==> src/rtl/mux_tree_pipelined.sv <==
// Pipelined N:1 binary-tree mux, one register per level, with auto-scan.
// Clk/Rst, I, Sel, Mode, In_Valid, En -> Out, Out_Valid, Out_Sel, Scan_Ch.
module mux_tree_pipelined #(
  parameter  int WIDTH    = 8,
  parameter  int CHANNELS = 4,
  localparam int SEL_W    = $clog2(CHANNELS),
  localparam int LEVELS   = $clog2(CHANNELS)
) (
  input  logic                      Clk,
  input  logic                      Rst,
  input  logic [CHANNELS*WIDTH-1:0] I,
  input  logic [SEL_W-1:0]          Sel,
  input  logic                      Mode,
  input  logic                      In_Valid,
  input  logic                      En,
  output logic [WIDTH-1:0]          Out,
  output logic                      Out_Valid,
  output logic [SEL_W-1:0]          Out_Sel,
  output logic [SEL_W-1:0]          Scan_Ch
);

  if (CHANNELS < 2 ||
      (CHANNELS & (CHANNELS - 1)) != 0) begin : g_bad_channels
    $error("CHANNELS must be a power of 2 and >= 2");
  end

  if (WIDTH < 1) begin : g_bad_width
    $error("WIDTH must be >= 1");
  end

  // Tree nodes stored flat, level by level: level l starts at
  // CHANNELS - (CHANNELS >> l) and holds CHANNELS >> (l+1) nodes.
  localparam int NODES = CHANNELS - 1;

  logic [WIDTH-1:0] node [NODES];
  logic             vld  [LEVELS];
  logic [SEL_W-1:0] tag  [LEVELS];
  logic [SEL_W-1:0] scan_q;
  logic [SEL_W-1:0] eff_sel;

  assign eff_sel = Mode ? scan_q : Sel;

  always_ff @(posedge Clk) begin
    if (Rst) begin
      scan_q <= '0;
    end else if (En && Mode && In_Valid) begin
      scan_q <= scan_q + SEL_W'(1);
    end
  end

  for (genvar l = 0; l < LEVELS; l++) begin : g_lvl
    localparam int N = CHANNELS >> (l + 1);
    localparam int B = CHANNELS - (CHANNELS >> l);

    if (l == 0) begin : g_head
      always_ff @(posedge Clk) begin
        if (Rst) begin
          vld[0] <= 1'b0;
          tag[0] <= '0;
        end else if (En) begin
          vld[0] <= In_Valid;
          tag[0] <= eff_sel;
        end
      end

      for (genvar j = 0; j < N; j++) begin : g_node
        always_ff @(posedge Clk) begin
          if (Rst) begin
            node[j] <= '0;
          end else if (En) begin
            node[j] <= eff_sel[0]
              ? I[(2*j+1)*WIDTH +: WIDTH]
              : I[(2*j)*WIDTH +: WIDTH];
          end
        end
      end
    end else begin : g_body
      localparam int P = B - 2 * N;

      always_ff @(posedge Clk) begin
        if (Rst) begin
          vld[l] <= 1'b0;
          tag[l] <= '0;
        end else if (En) begin
          vld[l] <= vld[l-1];
          tag[l] <= tag[l-1];
        end
      end

      // The captured tag carries the select bit this level needs.
      for (genvar j = 0; j < N; j++) begin : g_node
        always_ff @(posedge Clk) begin
          if (Rst) begin
            node[B+j] <= '0;
          end else if (En) begin
            node[B+j] <= tag[l-1][l]
              ? node[P+2*j+1]
              : node[P+2*j];
          end
        end
      end
    end
  end

  assign Out       = node[NODES-1];
  assign Out_Valid = vld[LEVELS-1];
  assign Out_Sel   = tag[LEVELS-1];
  assign Scan_Ch   = scan_q;

endmodule

==> config.mk <==
export PLATFORM = ihp-sg13g2
export DESIGN_NAME = mux_tree_pipelined
export DESIGN_NICKNAME = d
export VERILOG_FILES = /design/src/rtl/mux_tree_pipelined.sv
export SDC_FILE = /design/constraint.sdc
export NUM_CORES = 1
export LEC_CHECK = 0
export BUFFER_PORTS_ARGS = -buffer_cell sg13g2_buf_1
export CAP_MARGIN = 20
export CORE_MARGIN = 35
export CORE_UTILIZATION = 40
export CTS_CLUSTER_SIZE = 4
export DETAILED_ROUTE_END_ITERATION = 16
export GPL_TIMING_DRIVEN = 0
export PLACE_DENSITY_LB_ADDON = 0.2
export SETUP_SLACK_MARGIN = 0.02
export SLEW_MARGIN = 20
export SYNTH_ARGS = -nofsm -noshare
export SYNTH_HDL_FRONTEND = slang
export SYNTH_SLANG_ARGS = --single-unit
export TNS_END_PERCENT = 30
==> constraint.sdc <==
create_clock -name Clk -period 1.1 [get_ports Clk]
set_clock_uncertainty 0.2 [all_clocks]
set_input_delay 0.11 -clock Clk [delete_from_list [all_inputs] [get_ports Clk]]
set_output_delay 0.11 -clock Clk [all_outputs]
set_load 0.03 [all_outputs]
# Word-level counts from Yosys, hierarchy flattened
# Memories as Yosys holds them, arrays and structs flattened.
# Cells that the tools add are included.
# word_totals
register_bits	2
mem_bits_rw	30
input_bits	39
out_inout_bits	13
wordCells	30
mem_count	3
# mem_list
name	words	word_bits	read_ports	rd_ports_with_merged_regs	write_ports	line	source
node	3	8	3	0	3	35	logic [WIDTH-1:0] node [NODES];
tag	2	2	2	0	2	37	logic [SEL_W-1:0] tag [LEVELS];
vld	2	1	2	0	2	36	logic vld [LEVELS];
# classes
n_addsub	1
muxes	16
bitwise	7
n_reduce_logical	2
# ops
operator	n
two-way mux 8 bit	6
two-way mux 1 bit	7
bitwise OR 1 bit	7
two-way mux 2 bit	3
adder 2 x 1 -> 2 bit (second input constant)	1
logical AND 1 bit	2

# Longest topological paths before layout
# Gate-level depths: netlist of run 1.
# depth
word_depth	4
mapped_depth	5
mapped_depth_nobuf	3

# Worst setup path after synthesis of run 1
# OpenSTA, ideal clock, no wires.
# synth_path
path_kind	register to register
startpoint	register scan_q[0] (netlist: Scan_Ch[0])
endpoint	memory node[0][0]
setup_ns	0.136
t_arrival_ns	0.759
required_time_ns	0.764
slack_ns	0.005
stages_incl_launch_ff	6
n_path_buf	2
period_less_slack_ns	1.095
path_cell_list	dfrbpq_1 -> mux2_1 -> buf_8 -> buf_16 -> and2_1 -> nor4_2
# synth_lines
item	line	source
start: declaration	38	logic [SEL_W-1:0] scan_q;
start signal: assignment	47	scan_q <= scan_q + SEL_W'(1);
end: declaration	35	

==> metrics.md, run 1 <==
| Metric | Value |
|---|---|
| Status | `finished, final reports clean` |
| Setup violators final | `0` |
| Clock sinks | `32` |
| Peak supply drop | `3.95 mV` |
| Max frequency | `0.941 GHz` |
| Initial Util | `42.1%` |
| Io pins | `52` |
| CP startpoint | `Scan_Ch[0]` |
| PortBufs | `50` |
| R2R setup slack | `40 ps` |
| Metal4 Resource Use GR | `0%` |
| Die area | `26000 um^2` |
| Well tap count | `0` |
| CP Max Fanout | `8` |
| GR Util Metal2 | `11.4%` |
| Clock Latency Late Sink | `220 ps` |
| Final net count | `376` |
| Worst EP arrival | `950 ps` |
| Via density per instance | `5.03` |
| Worst-path clk slew | `40 ps` |
| R2R depth | `6` |
| DRC violations left | `0` |
| Initial antenna violation count | `0` |
| #FFs+latches synth | `32` |
| Fill cell count | `388` |
| H-tree depth | `3` |
| Initial DRC Count | `79` |
| RSZ-0062 raised after global routing | `true` |
| Final period utilization | `96.6%` |
| Least-Margin Pin Slew | `250 ps` |
| Syn avg cell area | `17.7 um^2` |
| Max_cap viols | `0` |
| GRT Overall Usage | `4.44%` |
| GRT overflow | `0` |
| Drt wl/cell | `25.4 um` |
| Longest Clk Path Bufs | `2` |
| Die Span Y | `161 um` |
| DP Wirelength | `6430 um` |
| Metal3 usage | `6.78%` |
| Routed Metal4 length | `78 um` |
| Die Wd | `161 um` |
| Cell variety after synth | `21` |
| Worst min path class | `in2reg` |
| Rows | `23` |
| CP Cell Sequence | `mux2_1 -> buf_8 -> buf_16 -> buf_16 -> and2_1 -> nor4_2` |
| Yosys warns | `1` |
| Setup CP Type | `reg2reg` |
| Area growth, synth to finish | `52.1%` |
| Diode count | `0` |
| PwrDens | `560 nW/um^2` |
| Core area | `7930 um^2` |
| R2R Path End | `node[1][3]` |
| Drt pass-1 iters | `4` |
| Placer Congestion | `0.521` |
| Crit path largest cell delay | `190 ps` |
| Slew Viols, Final | `0` |
| Crit start category | `flop` |
| Post-Synthesis Cells | `189` |
| Sequential-to-total area share from yosys stat | `47.0%` |
| Cell Area, Synth | `3340 um^2` |
| WL Metal3 | `3640 um` |
| Lkg Pwr | `219 nW` |
| Final ANT Viol Nets | `0` |
| TritonCTS clock tree | `done` |
| Largest net degree at the start of global routing | `11` |
| Vias in the first global route | `1879` |
| Tmin final | `1060 ps` |
| FF-to-FF Start | `Scan_Ch[0]` |
| Num CTS Buffers | `9` |
| Max-fanout violation count | `0` |
| Req. time, crit path | `980 ps` |
| Post-route cell area | `5080 um^2` |
| Fraction of layout instances using a drive strength above 1 | `16.1%` |
| Vias | `1721` |
| Worst Setup EP | `node[1][3]` |
| Worst Path Buf+Inv | `3` |
| Max-Slew Margin vs Limit | `90.0%` |
| First-pass GRT wire length | `12600 um` |
| WL Metal2 | `4980 um` |
| Hold slack | `50.0 ps` |
| Fin. Hold Viols | `0` |
| Gr busiest metal | `Metal2` |
| Clock Tree Root | `buf_4` |
| Dpl cell area | `4030 um^2` |
| Critical Path Stages | `6` |
| Fin Setup TNS | `0 ps` |
| CP most frequent cell | `buf_16` |
| Crit path max-delay cell type | `dfrbpq_2` |
| Post-Route WL | `8700 um` |
| Crit path max-delay family | `buffers and inverters` |
| Crit path capture type | `flop` |
## metal layers
layer / vias up / share of wire [%]
Metal1: 935 / -
Metal2: 769 / 57
Metal3: 17 / 42
Metal4: 0 / 0.90
Metal5: - / 0
## worst min path at each step
stage               cells after the start  startpoint  slack [ps]          to
floorplan                               2    In_Valid          20      vld[0]
global placement                        2         Rst          80  node[1][5]
detailed placement                      2         Rst          80  node[1][5]
CTS                                     2         Rst        -150  node[1][5]
global route                            4        Mode          50   tag[0][1]
finish                                  4        Mode          50   tag[0][1]
## worst reg2reg max path: cells and delay by family, from the launching register on
family | cells | stage delay [ps]
and+or+nand+nor | 2 | 160
muxes | 1 | 130
DFF | 1 | 190
buffers and inverters | 3 | 250
## through the flow
step	setup slack [ps]	total power [W]	util, %	instances
2_1_floorplan	53.7	0.00195	-	220
3_3_place_gp	-23.3	0.00204	49.5	270
3_5_place_dp	-317	0.00206	50.8	284
4_1_cts	18.6	0.00283	61.8	334
5_1_grt	-23.7	0.00296	64.1	342
6_report	37.7	0.00285	64.1	342
## cell usage in the layout, fill, tap and decap left out
master          n
mux2_2          1
dfrbpq_1       31
and2_1         16
buf_4          12
dfrbpq_2        1
xor2_1          2
nand2_1         8
nor4_2         13
buf_8           8
buf_1          72
dlygate4sd3_1  39
buf_2           4
mux2_1          9
nor2b_1        16
a21oi_1         4
nand3_1         1
buf_16          4
nor3_2         12
tiehi          32
nor2_1         38
nand4_1         1
inv_1           1
nor4_1          3
nor3_1         14
## synth_stat cells
library cell,count,area (um^2)
nor2b_1,16,145
tiehi,1,7.26
xor2_1,2,29.0
mux2_1,9,163
mux2_2,1,20.0
nor4_2,13,283
nand3_1,1,9.07
nand4_1,1,10.9
nor3_1,26,236
dfrbpq_1,32,1570
nor4_1,3,32.7
buf_8,6,142
nand2_1,8,58.1
buf_2,1,9.07
buf_16,2,90.7
and2_1,16,145
nor2_1,38,276
buf_4,2,29.0
a21oi_1,4,36.3
inv_1,1,5.44
buf_1,6,43.5
## sequential cells by signal, indices dropped and copies added (netlist names)
| signal | cells |
|---|---|
| node | 24 |
| Scan_Ch | 2 |
| vld | 2 |
| tag | 4 |
## cells by family (layout without fill, tap and decap cells)
logic type                count (synthesis)  in the layout  synth area share [%]
buffers and inverters                    18            140                  9.57
xor gates and xnor gates                  2              2                 0.870
DFF                                      32             32                  47.0
AOI/OAI and AO/OA                         4              4                  1.09
and+or+nand+nor                         122            122                  35.8
other                                     1             32                 0.217
muxes                                    10             10                  5.49
## layout make-up
class / instances / area [um^2] / share of cell area [%]
Sequential cell: 32 / 1570 / 30.9
Multi-Input combinational cell: 138 / 1530 / 30.2
Timing Repair Buffer: 106 / 1240 / 24.5
Buffer: 17 / 314 / 6.18
Tie cell: 32 / 232 / 4.57
Clock buffer: 16 / 181 / 3.57
Inverter: 1 / 5.44 / 0.107
## power breakdown
group	switching (W)	internal (W)	total, W
Clock	0.000290	0.000370	0.000660
Combinational	0.000215	0.000284	0.000499
Sequential	0.0000240	0.00166	0.00169
Total	0.000529	0.00232	0.00285
## timing repair
action,4_1_cts,5_1_grt
endpoints found under the hold margin,24,4
pin swaps,11,1
hold buffers,33,6
endpoints found under the setup margin,23,15
gates resized for setup,23,8
setup buffers,1,1
No activity file was read; power rests on OpenSTA's default activity.
==> inputs of run 2 (changes only) <==
- CORE_ASPECT_RATIO: not set -> 0.5
- SKIP_LAST_GASP: not set -> 1
==> run 2 against run 1 <==
Effect of this change:
- combinational power is 1% lower
- register-to-register slack hardly changed
- flip-flop and latch count stayed put
- critical path type unchanged
- maximum frequency is 1.2% lower
- non-clock buffer count stayed put
- die area is 3.0% higher
==> metrics.md, run 2 (same netlist as run 1, synthesis figures left out) <==
| Metric | Value |
|---|---|
| Status | `finished, final reports clean (unchanged)` |
| RSZ-0062 raised after global routing | `true (unchanged)` |
| Tmin final | `1080 ps (was 1060 ps)` |
| Non-filler instance count after layout | `342 (unchanged)` |
| Crit path capture type | `flop (unchanged)` |
| Diode count | `0 (unchanged)` |
| CP Max Fanout | `8 (unchanged)` |
| Well tap count | `0 (unchanged)` |
| PortBufs | `50 (unchanged)` |
| Hold EP | `tag[0][1] (unchanged)` |
| Initial Util | `42.8% (was 42.1%)` |
| Final ANT Viol Nets | `0 (unchanged)` |
| Fraction of layout instances using a drive strength above 1 | `16.4% (was 16.1%)` |
| R2R setup slack | `20 ps (was 40 ps)` |
| Req. time, crit path | `980 ps (about the same)` |
| Core area | `7810 um^2 (was 7930 um^2)` |
| Switching portion of total power | `18.4% (was 18.6%)` |
| Die Span Y | `135 um (was 161 um)` |
| Dpl cell area | `4040 um^2 (was 4030 um^2)` |
| Lkg Pwr | `209 nW (was 219 nW)` |
| Worst hold start | `Mode (unchanged)` |
| PwrDens | `559 nW/um^2 (was 560 nW/um^2)` |
| Clock sinks | `32 (unchanged)` |
| Drt wl/cell | `24.6 um (was 25.4 um)` |
| Post-route cell area | `5070 um^2 (was 5080 um^2)` |
| Combinational share of power | `17.4% (was 17.5%)` |
| P_int | `0.00231 W (was 0.00232 W)` |
| Max frequency | `0.930 GHz (was 0.941 GHz)` |
| Clock Tree Root | `buf_4 (unchanged)` |
| Initial antenna violation count | `0 (unchanged)` |
| Post-Route WL | `8420 um (was 8700 um)` |
| Placer Congestion | `0.509 (was 0.521)` |
| Fin. Hold Viols | `0 (unchanged)` |
| Worst min path class | `in2reg (unchanged)` |
| Core Util, Final | `64.9% (was 64.1%)` |
| Max-Slew Margin vs Limit | `89.6% (was 90.0%)` |
| Flop pwr share | `59.5% (was 59.3%)` |
| Clock Latency Late Sink | `220 ps (about the same)` |
| Fill cell count | `397 (was 388)` |
| Final period utilization | `97.7% (was 96.6%)` |
| Setup slack after layout | `24.9 ps (was 37.7 ps)` |
| Least-Margin Pin Slew | `261 ps (was 250 ps)` |
| FF-to-FF Start | `Scan_Ch[0] (unchanged)` |
| Power share of the clock group | `23.1% (was 23.2%)` |
| Die Wd | `199 um (was 161 um)` |
| Worst EP arrival | `950 ps (about the same)` |
| Num CTS Buffers | `9 (unchanged)` |
| Setup CP Type | `reg2reg (unchanged)` |
| Crit start category | `flop (unchanged)` |
| R2R depth | `6 (unchanged)` |
| Most common cell after layout, fill and taps aside | `buf_1 (unchanged)` |
| GRT overflow | `0 (unchanged)` |
| Most frequent cells in the layout | `buf_1 (72), dlygate4sd3_1 (39), nor2_1 (38) (unchanged)` |
| Area growth, synth to finish | `51.8% (was 52.1%)` |
| Placed insts | `285 (was 284)` |
| Peak supply drop | `5.95 mV (was 3.95 mV)` |
| R2R Path End | `node[1][3] (unchanged)` |
| Setup WS pre-CTS | `-256 ps (was -317 ps)` |
| Top reg by flops | `node (unchanged)` |
| Die area | `26800 um^2 (was 26000 um^2)` |
| DP Wirelength | `6660 um (was 6430 um)` |
| DRC violations left | `0 (unchanged)` |
| Vias | `1657 (was 1721)` |
| First-pass GRT wire length | `12900 um (was 12600 um)` |
| Worst-path clk slew | `40 ps (about the same)` |
| Slew Viols, Final | `0 (unchanged)` |
| Vias in the first global route | `1858 (was 1879)` |
| Drt pass-1 iters | `4 (unchanged)` |
| Io pins | `52 (unchanged)` |
| Setup violators final | `0 (unchanged)` |
| Longest Clk Path Bufs | `2 (unchanged)` |
| Max-fanout violation count | `0 (unchanged)` |
| Hold Path Stages | `4 (unchanged)` |
| Final net count | `376 (unchanged)` |
| Via density per instance | `4.85 (was 5.03)` |
| TritonCTS clock tree | `done (unchanged)` |
| Rows | `16 (was 23)` |
| Max reg flops | `24 (unchanged)` |
| Max_cap viols | `0 (unchanged)` |
| Largest net degree at the start of global routing | `9 (was 11)` |
| H-tree depth | `3 (unchanged)` |
| GRT Overall Usage | `4.37% (was 4.44%)` |
| Top flop regs | `node x24, tag x4 (unchanged)` |
| P_sw | `0.000521 W (was 0.000529 W)` |
| Initial DRC Count | `80 (was 79)` |
==> run 2: how the worst max path moves through the flow <==
stage	start	end	slack [ps]
global route	Scan_Ch[0]	node[1][3]	-9
CTS	Scan_Ch[0]	node[1][0]	-10
floorplan	Scan_Ch[0]	node[0][0]	50
finish	Scan_Ch[0]	node[1][3]	20
global placement	Mode	node[0][5]	-30
detailed placement	En	node[1][3]	-260
==> run 2: area by class of cell <==
| cell class | instances | area, um^2 | share of cell area, % |
|---|---|---|---|
| Sequential cell | 32 | 1570 | 31.0 |
| Multi-Input combinational cell | 138 | 1540 | 30.4 |
| Timing Repair Buffer | 106 | 1220 | 24.2 |
| Buffer | 17 | 314 | 6.19 |
| Tie cell | 32 | 232 | 4.58 |
| Clock buffer | 16 | 181 | 3.58 |
| Inverter | 1 | 5.44 | 0.107 |
==> run 2: layer usage <==
layer	vias to the layer above	global-route usage (%)	part of all wire, %	wire length, um
Metal1	928	-	-	-
Metal2	717	10.7	53	4460
Metal3	12	7.15	46	3840
Metal4	0	0	1.5	123
Metal5	-	0	0	0
==> run 2: power groups by stage <==
stage          Combinational (W)  Clock [W]  Sequential, W
6_report                0.000492   0.000654        0.00169
3_3_place_gp            0.000339          0        0.00170
3_5_place_dp            0.000362          0        0.00171
4_1_cts                 0.000472   0.000678        0.00169
5_1_grt                 0.000534   0.000720        0.00169
2_1_floorplan           0.000229          0        0.00172
==> run 2: critical path: stages, from the launching register on <==
cell and delay, ps:
dfrbpq_2 190, mux2_1 130, buf_8 100, buf_16 80, buf_16 70, and2_1 70, nor4_2 90
==> run 2: metrics by stage <==
| stage | hold slack [ps] | TNS [ps] | total power, W |
|---|---|---|---|
| finish | 51.4 | 0 | 0.00283 |
| CTS | 36.8 | -62.1 | 0.00284 |
| detailed placement | 81.4 | -6030 | 0.00207 |
| floorplan | 19.9 | 0 | 0.00195 |
| global route | 47.0 | -10.1 | 0.00295 |
| global placement | 75.8 | -251 | 0.00204 |
==> run 2: what timing repair did <==
action / 4_1_cts / 5_1_grt
pin swaps: 4 / 6
setup endpoints to repair: 28 / 22
endpoints found under the hold margin: 22 / 0
hold buffers: 39 / 0
setup buffers: 2 / 0
gates resized for setup: 17 / 12
